--- config.mk ---
export PLATFORM = asap7
export DESIGN_NAME = mem_arbiter_flat
export DESIGN_NICKNAME = d
export VERILOG_FILES = /design/src/rtl/mem_arbiter_if.sv /design/src/rtl/mem_arbiter.sv /design/src/flat_wrapper.sv
export SDC_FILE = /design/constraint.sdc
export NUM_CORES = 1
export LEC_CHECK = 0
export BUFFER_PORTS_ARGS = -buffer_cell BUFx2_ASAP7_75t_R
export CAP_MARGIN = 20
export CORE_MARGIN = 1.2
export CORE_UTILIZATION = 40
export CORNER = BC
export DETAILED_ROUTE_END_ITERATION = 10
export PLACE_DENSITY = 0.69
export SLEW_MARGIN = 20
export SYNTH_ARGS = -nofsm -noshare
export SYNTH_HDL_FRONTEND = slang
export SYNTH_SLANG_ARGS = --single-unit
--- constraint.sdc ---
# times in ps, capacitances in fF
create_clock -name clk -period 310 [get_ports clk]
set_input_delay 62 -clock clk [delete_from_list [all_inputs] [get_ports clk]]
set_output_delay 62 -clock clk [all_outputs]
set_load 0.5 [all_outputs]
--- src/rtl/mem_arbiter_if.sv ---
// mem_arbiter_if: initiator request/response and backend memory bus signals of mem_arbiter.
interface mem_arbiter_if;
    logic        i_read_req;
    logic [31:0] i_read_addr;
    logic        i_read_ack;
    logic [31:0] i_read_data;
    logic        d_req;
    logic        d_we;
    logic [31:0] d_addr;
    logic [31:0] d_wdata;
    logic [3:0]  d_be;
    logic        d_ack;
    logic [31:0] d_rdata;
    logic        mem_req;
    logic        mem_we;
    logic [31:0] mem_addr;
    logic [31:0] mem_wdata;
    logic [3:0]  mem_be;
    logic        mem_gnt;
    logic        mem_rvalid;
    logic [31:0] mem_rdata;
    logic        bus_err;
    modport slave (
        input  i_read_req, i_read_addr, d_req, d_we, d_addr, d_wdata, d_be,
               mem_gnt, mem_rvalid, mem_rdata,
        output i_read_ack, i_read_data, d_ack, d_rdata,
               mem_req, mem_we, mem_addr, mem_wdata, mem_be, bus_err
    );
    modport master (
        output i_read_req, i_read_addr, d_req, d_we, d_addr, d_wdata, d_be,
               mem_gnt, mem_rvalid, mem_rdata,
        input  i_read_ack, i_read_data, d_ack, d_rdata,
               mem_req, mem_we, mem_addr, mem_wdata, mem_be, bus_err
    );
endinterface

--- src/rtl/mem_arbiter.sv ---
// mem_arbiter: serialises fetch and data-port requests onto a single-outstanding backend bus.
// Define ARB_ROUND_ROBIN_EN for round-robin tie-breaking; default is fixed data-port priority.
module mem_arbiter #(
    parameter int TIMEOUT = 255
) (
    input logic          clk,
    input logic          reset,
    mem_arbiter_if.slave bus
);
    typedef enum logic [1:0] {IDLE, ISSUE, WAIT, ACK} state_t;
    state_t      state, state_nxt;
    logic        sel_d, port_d, lat_we, err;
    logic [31:0] lat_addr, lat_wdata, i_data, d_data, req_addr, rd_val;
    logic [3:0]  lat_be;
    logic [7:0]  cnt;
    logic        any_req, take, timeout, done_rd;
    assign any_req  = bus.i_read_req | bus.d_req;
    assign take     = (state == IDLE) && any_req;
    assign timeout  = cnt == 8'(TIMEOUT - 1);
    assign done_rd  = (state == WAIT) && (bus.mem_rvalid || timeout);
    assign rd_val   = bus.mem_rvalid ? bus.mem_rdata : 32'h0;
    assign req_addr = sel_d ? bus.d_addr : bus.i_read_addr;
`ifdef ARB_ROUND_ROBIN_EN
    logic rr_i;
    // rr_i set means the fetch port wins the next tie
    always_ff @(posedge clk)
        rr_i <= reset ? 1'b0 : take ? sel_d : rr_i;
    assign sel_d = bus.d_req & (~bus.i_read_req | ~rr_i);
`else
    assign sel_d = bus.d_req;
`endif
    always_comb begin
        state_nxt = state;
        case (state)
            IDLE:    state_nxt = any_req ? ISSUE : IDLE;
            ISSUE:   state_nxt = bus.mem_gnt ? (lat_we ? ACK : WAIT) : ISSUE;
            WAIT:    state_nxt = done_rd ? ACK : WAIT;
            default: state_nxt = IDLE;
        endcase
    end
    always_ff @(posedge clk) begin
        if (reset) begin
            state     <= IDLE;
            port_d    <= 1'b0;
            lat_we    <= 1'b0;
            lat_addr  <= '0;
            lat_wdata <= '0;
            lat_be    <= '0;
            cnt       <= '0;
            err       <= 1'b0;
            i_data    <= '0;
            d_data    <= '0;
        end else begin
            state <= state_nxt;
            cnt   <= (state == WAIT) ? cnt + 8'd1 : 8'd0;
            if (take) begin
                port_d    <= sel_d;
                lat_we    <= sel_d & bus.d_we;
                lat_addr  <= req_addr & ~32'h3;
                lat_wdata <= sel_d ? bus.d_wdata : 32'h0;
                lat_be    <= (sel_d & bus.d_we) ? bus.d_be : 4'hF;
            end
            // rvalid takes precedence over a simultaneous timeout
            if (done_rd) begin
                err <= ~bus.mem_rvalid;
                if (port_d)
                    d_data <= rd_val;
                else
                    i_data <= rd_val;
            end else if (state == ACK) begin
                err <= 1'b0;
            end
        end
    end
    assign bus.mem_req     = state == ISSUE;
    assign bus.mem_we      = lat_we;
    assign bus.mem_addr    = lat_addr;
    assign bus.mem_wdata   = lat_wdata;
    assign bus.mem_be      = lat_be;
    assign bus.i_read_ack  = (state == ACK) && !port_d && bus.i_read_req;
    assign bus.d_ack       = (state == ACK) && port_d && bus.d_req;
    assign bus.bus_err     = (bus.i_read_ack || bus.d_ack) && err;
    assign bus.i_read_data = i_data;
    assign bus.d_rdata     = d_data;
endmodule

--- src/flat_wrapper.sv ---
// flat-port wrapper written by rule: the top's interface ports become plain ports
module mem_arbiter_flat 
#(
    parameter int TIMEOUT = 255
)
  (clk, reset, bus_i_read_req, bus_i_read_addr, bus_d_req, bus_d_we, bus_d_addr, bus_d_wdata, bus_d_be, bus_mem_gnt, bus_mem_rvalid, bus_mem_rdata, bus_i_read_ack, bus_i_read_data, bus_d_ack, bus_d_rdata, bus_mem_req, bus_mem_we, bus_mem_addr, bus_mem_wdata, bus_mem_be, bus_bus_err);
  mem_arbiter_if bus_i ();
  input logic clk;
  input logic reset;
  input wire logic [$bits(bus_i.i_read_req)-1:0] bus_i_read_req;
  input wire logic [$bits(bus_i.i_read_addr)-1:0] bus_i_read_addr;
  input wire logic [$bits(bus_i.d_req)-1:0] bus_d_req;
  input wire logic [$bits(bus_i.d_we)-1:0] bus_d_we;
  input wire logic [$bits(bus_i.d_addr)-1:0] bus_d_addr;
  input wire logic [$bits(bus_i.d_wdata)-1:0] bus_d_wdata;
  input wire logic [$bits(bus_i.d_be)-1:0] bus_d_be;
  input wire logic [$bits(bus_i.mem_gnt)-1:0] bus_mem_gnt;
  input wire logic [$bits(bus_i.mem_rvalid)-1:0] bus_mem_rvalid;
  input wire logic [$bits(bus_i.mem_rdata)-1:0] bus_mem_rdata;
  output wire logic [$bits(bus_i.i_read_ack)-1:0] bus_i_read_ack;
  output wire logic [$bits(bus_i.i_read_data)-1:0] bus_i_read_data;
  output wire logic [$bits(bus_i.d_ack)-1:0] bus_d_ack;
  output wire logic [$bits(bus_i.d_rdata)-1:0] bus_d_rdata;
  output wire logic [$bits(bus_i.mem_req)-1:0] bus_mem_req;
  output wire logic [$bits(bus_i.mem_we)-1:0] bus_mem_we;
  output wire logic [$bits(bus_i.mem_addr)-1:0] bus_mem_addr;
  output wire logic [$bits(bus_i.mem_wdata)-1:0] bus_mem_wdata;
  output wire logic [$bits(bus_i.mem_be)-1:0] bus_mem_be;
  output wire logic [$bits(bus_i.bus_err)-1:0] bus_bus_err;
  assign bus_i.i_read_req = bus_i_read_req;
  assign bus_i.i_read_addr = bus_i_read_addr;
  assign bus_i.d_req = bus_d_req;
  assign bus_i.d_we = bus_d_we;
  assign bus_i.d_addr = bus_d_addr;
  assign bus_i.d_wdata = bus_d_wdata;
  assign bus_i.d_be = bus_d_be;
  assign bus_i.mem_gnt = bus_mem_gnt;
  assign bus_i.mem_rvalid = bus_mem_rvalid;
  assign bus_i.mem_rdata = bus_mem_rdata;
  assign bus_i_read_ack = bus_i.i_read_ack;
  assign bus_i_read_data = bus_i.i_read_data;
  assign bus_d_ack = bus_i.d_ack;
  assign bus_d_rdata = bus_i.d_rdata;
  assign bus_mem_req = bus_i.mem_req;
  assign bus_mem_we = bus_i.mem_we;
  assign bus_mem_addr = bus_i.mem_addr;
  assign bus_mem_wdata = bus_i.mem_wdata;
  assign bus_mem_be = bus_i.mem_be;
  assign bus_bus_err = bus_i.bus_err;
  mem_arbiter #(.TIMEOUT(TIMEOUT)) u_core (.clk(clk), .reset(reset), .bus(bus_i));
endmodule
==> results of run 1 <==
-- placed cells by master, fill, tap and decap left out, drive strengths merged --
master    n
AND4      2
OR5       2
NOR2      2
OR3       3
OA21     75
BUF     305
INV     176
AOI211   31
OAI21     2
AOI221    2
OR2       3
OA211    94
NAND2    36
TIELO     2
OR4       5
AO21      2
AND2    104
AO32     32
XOR2      2
AND3      9
DFFHQN  143
-- final cells by class --
type	count	area, um^2
inverter	168	7.38
sequential	143	41.7
multi-input combinational	406	43.6
fill	1278	117
tap	114	3.32
clock inverter	8	0.758
tie	2	0.0875
clock buffer	23	5.06
timing repair buffer	282	21.3
-- final timing paths --
check                                             endpoint  cells after the start              startpoint  slack, ps
worst min-delay path                  u_core.bus.mem_be[2]                      2             bus_d_be[2]         15
worst min register to register      u_core.bus.mem_addr[6]                      1  u_core.bus.mem_addr[6]         40
worst max register to register  u_core.bus.i_read_data[19]                      5           u_core.cnt[1]         73
worst max-delay path                           bus_bus_err                      4         u_core.state[0]         54
-- flip-flops by register name (all words and copies together), names as in the netlist, 2 cells and up --
register	flops
u_core.bus.d_rdata	32
u_core.bus.i_read_data	32
u_core.bus.mem_addr	30
u_core.bus.mem_be	4
u_core.bus.mem_wdata	32
u_core.cnt	8
u_core.state	2
-- per-stage QoR --
step / setup WS, ps / area [um^2] / hold WS [ps]
floorplan: 105 / 98.1 / 39.0
global placement: 92.1 / 117 / 40.2
detailed placement: 90.9 / 117 / 40.0
CTS: 53.8 / 123 / 13.0
global route: 47.4 / 123 / 11.5
finish: 54.2 / 123 / 14.9
-- critical path: stages (launching register included) --
cell      delay (ps)
DFFHQNx1          55
NOR2x1            23
AND3x1            23
OA21x2            18
BUFx2             13
-- metal layers --
layer  routed length, um  track usage [%]
M2                   861             18.2
M3                  1030             15.1
M4                   344             5.92
M5                   208             4.50
M6                     0                0
M7                     0                0
-- cells by family after synthesis --
group / Yosys count / synth area share, %
buffers and inverters: 235 / 13.0
XOR/XNOR: 2 / 0.327
AO/OA/AOI/OAI: 238 / 29.2
other: 1 / 0.0446
AND/OR/NAND/NOR: 166 / 15.0
flip-flops: 143 / 42.5
-- where the power goes --
part           internal, uW  switching (uW)  leakage [uW]
clock network           480             305       0.00548
registers               761            23.7        0.0234
logic                   155             138        0.0499
total                  1400             466        0.0788
==> flow_summary.json, run 1 <==
{
  "critPathLaunchType": "register",
  "syn_area_um2": 98.0,
  "overflow": 0,
  "fp.dieW_um": 18.1,
  "ir_drop_uv": 6830,
  "io_pins": 276,
  "synth.ff_latch_count": 143,
  "cts_buffers": 17,
  "fin_cells": 1146,
  "worstSetupEndpointType": "output port",
  "critPathKind": "reg2out",
  "grt_first_pass_wirelength_um": 3650,
  "wl_per_cell_um": 2.13,
  "synth.top_cells.by_area": "DFFHQNx1, OA211x2, AND2x2",
  "dp.cells": 1115,
  "nets": 1159,
  "die_h_um": 18.1,
  "clk_latency_ps": 62,
  "final-hold-violation-count": 0,
  "worstPathRequired_ps": 248,
  "power.density_mw_per_mm2": 15100,
  "drc": 0,
  "port_buffers": 269,
  "synthCells": 785,
  "post-route-period-util_pct": 82.5,
  "p_leak_uw": 0.0788,
  "synth_most_common_cell": "INVx1",
  "die-area_um2": 326,
  "initial_core_util_pct": 40.8,
  "synthFlopType": "DFFHQNx1",
  "grt_pass1_vias": 7200,
  "fin_crit_ps": 256,
  "relSlewSlack_pct": 55.0,
  "setup_violations": 0,
  "clock_path_buffers": 2,
  "rsz0062_at_grt": "no",
  "synth_top_cell_area_share_pct": 42.5,
  "grtUsageTotal_pct": 8.78,
  "fin_skew_ps": 4.19,
  "worst_slew_pin_slew_ps": 144,
  "fin_setup_tns_ps": 0,
  "cts_setup_buffers": 0,
  "antenna_left": 0,
  "n_antenna_cell": 0,
  "arrival_ps": 194,
  "synthArstFlopShare_pct": 0,
  "status": "completed",
  "rows": 57,
  "grt_max_degree": 92,
  "core_um2": 240,
  "syn_avg_cell_area_um2": 0.125,
  "cts_max_level": 4,
  "clock-sinks": 143,
  "cap_violations": 0,
  "total_power_uw": 1860,
  "path_clk_slew_ps": 13,
  "post_cts_resized": 0,
  "ys_types": 24,
  "drv_slew": 0,
  "hpwl_um": 1710,
  "cts_tree": "built",
  "synthToLayoutAreaGrowth_pct": 25.6,
  "cp_max_fo": 8,
  "route.vias.total": 7737,
  "yosys.area.top_type": "DFFHQNx1",
  "max_clock_freq_mhz": 3910,
  "firstDrtPassIters": 4,
  "hold_path_class": "in2reg",
  "synthTopCellsByCount": "INVx1, DFFHQNx1, AND2x2, OA211x2, OA21x2",
  "yosysWarnings": 1,
  "vias_per_cell": 6.75,
  "drive_gt1_share_pct": 57.5,
  "drtIter0Drc": 124,
  "routed_wl_um": 2440,
  "cts.hold.buffers_added": 0,
  "routabilityCongestion": 0.556,
  "ys_seq_area_share_pct": 42.5,
  "cts_root_buf": "BUFx4",
  "final_util_pct": 51.3
}
No activity file was read; power rests on OpenSTA's default activity.
==> inputs of run 2 (changes only) <==
--- a/config.mk
+++ b/config.mk
@@ -11,7 +11,7 @@
 export CORE_UTILIZATION = 40
 export CORNER = BC
 export DETAILED_ROUTE_END_ITERATION = 10
-export PLACE_DENSITY = 0.69
+export PLACE_DENSITY = 0.72
 export SLEW_MARGIN = 20
 export SYNTH_ARGS = -nofsm -noshare
 export SYNTH_HDL_FRONTEND = slang
==> constraint.sdc (replaced) <==
# times in ps, capacitances in fF
create_clock -name clk -period 215 [get_ports clk]
set_input_delay 43 -clock clk [delete_from_list [all_inputs] [get_ports clk]]
set_output_delay 43 -clock clk [all_outputs]
set_load 0.5 [all_outputs]
==> flow_summary.json, run 2 (synthesis results as in run 1) <==
{
  "rsz0062_at_grt": "yes",
  "final_common_cell": "BUFx2",
  "final_cell_area_um2": 126,
  "grt_pass1_vias": 7225,
  "timing.rr.start": "u_core.state[1]",
  "min_to": "u_core.bus.mem_addr[9]",
  "dp_worst_setup_slack_ps": 22.5,
  "cts_buffers": 17,
  "critPathLaunchType": "register",
  "cts_tree": "built",
  "drive_gt1_share_pct": 58.5,
  "max_clock_freq_mhz": 4540,
  "grt_max_degree": 92,
  "routed_wl_um": 2420,
  "failed_checks": "negative setup slack",
  "overflow": 0,
  "m2_length_um": 871,
  "status": "finished, violations left",
  "worstPathRequired_ps": 172,
  "m4_length_um": 337,
  "final-hold-violation-count": 0,
  "cp_max_fo": 3,
  "fin_crit_ps": 220,
  "rr_worst_depth": 5,
  "hp-start": "bus_i_read_addr[9]",
  "arrival_ps": 177,
  "wl_m3_um": 1030,
  "wl_per_cell_um": 2.09,
  "dp.cells": 1120,
  "power.density_mw_per_mm2": 21600,
  "fin_setup_tns_ps": -9.80,
  "drtIter0Drc": 196,
  "startpoint": "u_core.state[0]",
  "finalWorstSetupSlack_ps": -5.09,
  "cts_max_level": 4,
  "hold_path_class": "in2reg",
  "routabilityCongestion": 0.567,
  "hpwl_um": 1720,
  "die_h_um": 18.1,
  "vias_per_cell": 6.76,
  "grtUsageTotal_pct": 8.83,
  "post-route-period-util_pct": 102,
  "nets": 1174,
  "rows": 57,
  "layout_common_cells": "BUFx2, INVx1, DFFHQNx1",
  "p_leak_uw": 0.0811,
  "ir_drop_uv": 6840,
  "firstDrtPassIters": 4,
  "clock_path_buffers": 2,
  "core_um2": 240,
  "clock-sinks": 143,
  "n_antenna_cell": 0,
  "fp.dieW_um": 18.1,
  "route.vias.total": 7844,
  "path_clk_slew_ps": 16,
  "drv_slew": 0,
  "relSlewSlack_pct": 42.1,
  "placed_cell_area_um2": 118,
  "fin_skew_ps": 9.69,
  "port_buffers": 269,
  "holdPathStages": 4,
  "drc": 0,
  "initial_core_util_pct": 40.8,
  "total_power_uw": 2730,
  "cts_root_buf": "BUFx4",
  "die-area_um2": 326,
  "grt_first_pass_wirelength_um": 3670,
  "antenna_left": 0,
  "timing.rr.end": "u_core.bus.mem_addr[6]",
  "synthToLayoutAreaGrowth_pct": 28.9,
  "worst_slew_pin_slew_ps": 185,
  "cap_violations": 0,
  "setup_violations": 3,
  "clk_latency_ps": 67,
  "critPathKind": "reg2out",
  "r2r_slack_ps": -0.7,
  "fin_cells": 1161,
  "worstSetupEndpointType": "output port",
  "io_pins": 276
}
run 2: changes by cell type in the layout (fill, tap and decap cells not counted), sizes merged:
cell     delta
INV         -2
BUF        +12
CKINVDC     +5
run 2: how the worst max path moves through the flow:
stage	endpoint	slack, ps
6_report	bus_bus_err	-5
5_1_grt	bus_bus_err	-11
4_1_cts	bus_bus_err	-2
3_5_place_dp	u_core.bus.d_rdata[29]	23
3_3_place_gp	u_core.bus.d_rdata[1]	23
2_1_floorplan	u_core.bus.d_rdata[0]	32
run 2: what timing repair did:
action | CTS | global route
hold buffers | 5 | 0
pin swaps | 3 | 2
gates resized for setup | 6 | 0
endpoints found under the setup margin | 3 | 13
hold endpoints to repair | 5 | 0
setup buffers | 5 | 0
gates cloned | 0 | 0
run 2: layout make-up:
cell class / count / area, um^2
clock buffers: 20 / 4.68
clock inverters: 11 / 2.32
fillers: 1246 / 114
inverters: 168 / 7.39
multi-input cells: 406 / 43.7
flip-flops and latches: 143 / 41.7
well taps: 114 / 3.32
tie cells: 2 / 0.0875
repair buffers: 297 / 23.1
run 2: where the power goes:
part           switching, uW  leakage [uW]  total, uW  internal [uW]
logic                    206        0.0520        445            240
clock network            485       0.00563       1160            673
registers               31.6        0.0234       1130           1100
total                    722        0.0811       2730           2010
run 2: layer usage:
metal | vias to the layer above | GRT usage [%] | part of all wire [%]
M7 | - | 0 | 0
M6 | 0 | 0 | 0
M5 | 0 | 4.24 | 7.5
M4 | 186 | 5.28 | 14
M3 | 570 | 15.4 | 43
M2 | 3998 | 19.0 | 36
M1 | 3090 | - | -
run 2: worst max-delay path: stages (launching register included):
cell and delay (ps):
DFFHQNx2 48, NOR2x2 11, AND3x1 21, OA21x2 18
BUFx3 12
run 2: per-stage QoR:
step           hold slack (ps)  util [%]
3_5_place_dp              40.0      49.3
2_1_floorplan             39.0         -
3_3_place_gp              40.2      49.3
5_1_grt                   1.27      52.6
6_report                  3.48      52.6
4_1_cts                   4.97      52.6
==> inputs of run 3 (changes only) <==
--- a/config.mk
+++ b/config.mk
@@ -7,11 +7,13 @@
 export LEC_CHECK = 0
 export BUFFER_PORTS_ARGS = -buffer_cell BUFx2_ASAP7_75t_R
 export CAP_MARGIN = 20
+export CELL_PAD_IN_SITES_DETAIL_PLACEMENT = 0
+export CELL_PAD_IN_SITES_GLOBAL_PLACEMENT = 1
 export CORE_MARGIN = 1.2
-export CORE_UTILIZATION = 40
+export CORE_UTILIZATION = 35
 export CORNER = BC
 export DETAILED_ROUTE_END_ITERATION = 10
-export PLACE_DENSITY = 0.72
+export PLACE_DENSITY = 0.8
 export SLEW_MARGIN = 20
 export SYNTH_ARGS = -nofsm -noshare
 export SYNTH_HDL_FRONTEND = slang
==> flow_summary.json, run 3 (synthesis results as in run 1) <==
{
  "status": "finished, violations left",
  "failed_checks": "negative setup slack",
  "initial_core_util_pct": 35.7,
  "fp.dieW_um": 19.1,
  "setup_violations": 1,
  "die-area_um2": 366,
  "dp.cells": 1129,
  "cts_tree": "built",
  "clk_latency_ps": 63,
  "layout_common_cells": "BUFx2, INVx1, DFFHQNx1",
  "drtIter0Drc": 126,
  "cts_buffers": 17,
  "routed_wl_um": 2470,
  "worstPathRequired_ps": 172,
  "cts_root_buf": "BUFx4",
  "relSlewSlack_pct": 67.8,
  "max_clock_freq_mhz": 4520,
  "path_buf_inv": 2,
  "fin_crit_ps": 221,
  "worstSetupEndpointType": "output port",
  "fin_skew_ps": 4.86,
  "p_leak_uw": 0.0809,
  "post-route-period-util_pct": 103,
  "cp_max_fo": 4,
  "drv_slew": 0,
  "cap_violations": 0,
  "use_m4_pct": 5.78,
  "busiest_layer": "M2",
  "routabilityCongestion": 0.535,
  "firstDrtPassIters": 4,
  "synthToLayoutAreaGrowth_pct": 28.4,
  "grt_max_degree": 66,
  "path_cells": "BUFx3 -> NOR2x2 -> AND3x1 -> OA21x2 -> BUFx3",
  "critPathLaunchType": "register",
  "grt_use_m3_pct": 13.3,
  "finalWorstSetupSlack_ps": -6.01,
  "critPathKind": "reg2out",
  "critPathSlowestCell": "DFFHQNx1",
  "path_clk_slew_ps": 16,
  "arrival_ps": 178,
  "clock-sinks": 143,
  "hold_path_class": "in2reg",
  "fin_setup_tns_ps": -6.01,
  "overflow": 0,
  "cpMostUsedCell": "BUFx3",
  "drive_gt1_share_pct": 58.6,
  "cpPeakStageDelay_ps": 38,
  "die_h_um": 19.1,
  "wl_per_cell_um": 2.11,
  "grtUsageTotal_pct": 8.00,
  "drc": 0,
  "vias_per_cell": 6.51,
  "hpwl_um": 1750,
  "route.vias.total": 7628,
  "n_fill_cell": 1414,
  "worst_slew_pin_slew_ps": 103,
  "clock_path_buffers": 2,
  "final-hold-violation-count": 0,
  "nets": 1176,
  "io_pins": 276,
  "n_antenna_cell": 0,
  "grtUsagem2_pct": 18.0,
  "final_util_pct": 45.8,
  "ir_drop_uv": 7570,
  "rows": 61,
  "fin_cells": 1172,
  "path_delay_family": "flip-flops",
  "dp_worst_setup_slack_ps": 22.6,
  "core_um2": 275,
  "grt_first_pass_wirelength_um": 3750,
  "port_buffers": 269,
  "final_common_cell": "BUFx2",
  "cts_max_level": 4,
  "grt_pass1_vias": 7121,
  "power.density_mw_per_mm2": 21800,
  "rsz0062_at_grt": "yes",
  "antenna_left": 0
}
-- run 3: cell count changes in the layout (fill, tap and decap cells not counted), sizes merged --
cell | before | now
CKINVDC | 5 | 3
BUF | 317 | 322
-- run 3: power breakdown --
group	switching (uW)	internal [uW]	leakage, uW
Sequential	30.2	1100	0.0234
Clock	466	710	0.00573
Combinational	206	235	0.0517
Total	702	2040	0.0809
-- run 3: per-stage QoR --
| step | hold WS (ps) | cell area [um^2] | power [uW] |
|---|---|---|---|
| 2_1_floorplan | 39.0 | 98.1 | 1440 |
| 3_3_place_gp | 40.2 | 118 | 1590 |
| 3_5_place_dp | 40.0 | 118 | 1590 |
| 4_1_cts | 2.13 | 126 | 2770 |
| 5_1_grt | 2.92 | 126 | 2820 |
| 6_report | 5.64 | 126 | 2740 |
-- run 3: repair_timing --
item	in CTS	in global routing
hold buffers	5	0
setup endpoints to repair	3	42
endpoints found under the hold margin	5	0
pin swaps	2	3
resized for setup	5	1
setup buffers	6	0
-- run 3: worst min-delay path, cell delays in order --
cell and delay (ps):
BUFx2 10, AO32x1 15, AND2x2 13
-- run 3: metal layers --
| layer | up-vias | wire length [um] |
|---|---|---|
| M7 | - | 0 |
| M6 | 0 | 0 |
| M5 | 0 | 127 |
| M4 | 122 | 381 |
| M3 | 538 | 997 |
| M2 | 3873 | 966 |
| M1 | 3095 | - |
-- run 3: area by class of cell --
class | instances | area, um^2 | share of cell area (%)
multi-input cells | 406 | 43.7 | 34.7
flip-flops and latches | 143 | 41.7 | 33.1
repair buffers | 299 | 22.8 | 18.1
inverters | 168 | 7.39 | 5.87
clock buffers | 23 | 5.15 | 4.09
well taps | 122 | 3.56 | 2.83
clock inverters | 9 | 1.56 | 1.24
tie cells | 2 | 0.0875 | 0.0695
-- run 3: worst paths after layout --
path / depth (start not counted) / slack, ps / startpoint / to
setup / recovery: 5 / -6 / u_core.state[0] / bus_bus_err
hold / removal: 3 / 6 / bus_d_wdata[15] / u_core.bus.mem_wdata[15]
setup reg to reg: 5 / 7 / u_core.cnt[5] / u_core.bus.i_read_data[18]
hold reg to reg: 1 / 40 / u_core.bus.mem_addr[17] / u_core.bus.mem_addr[17]
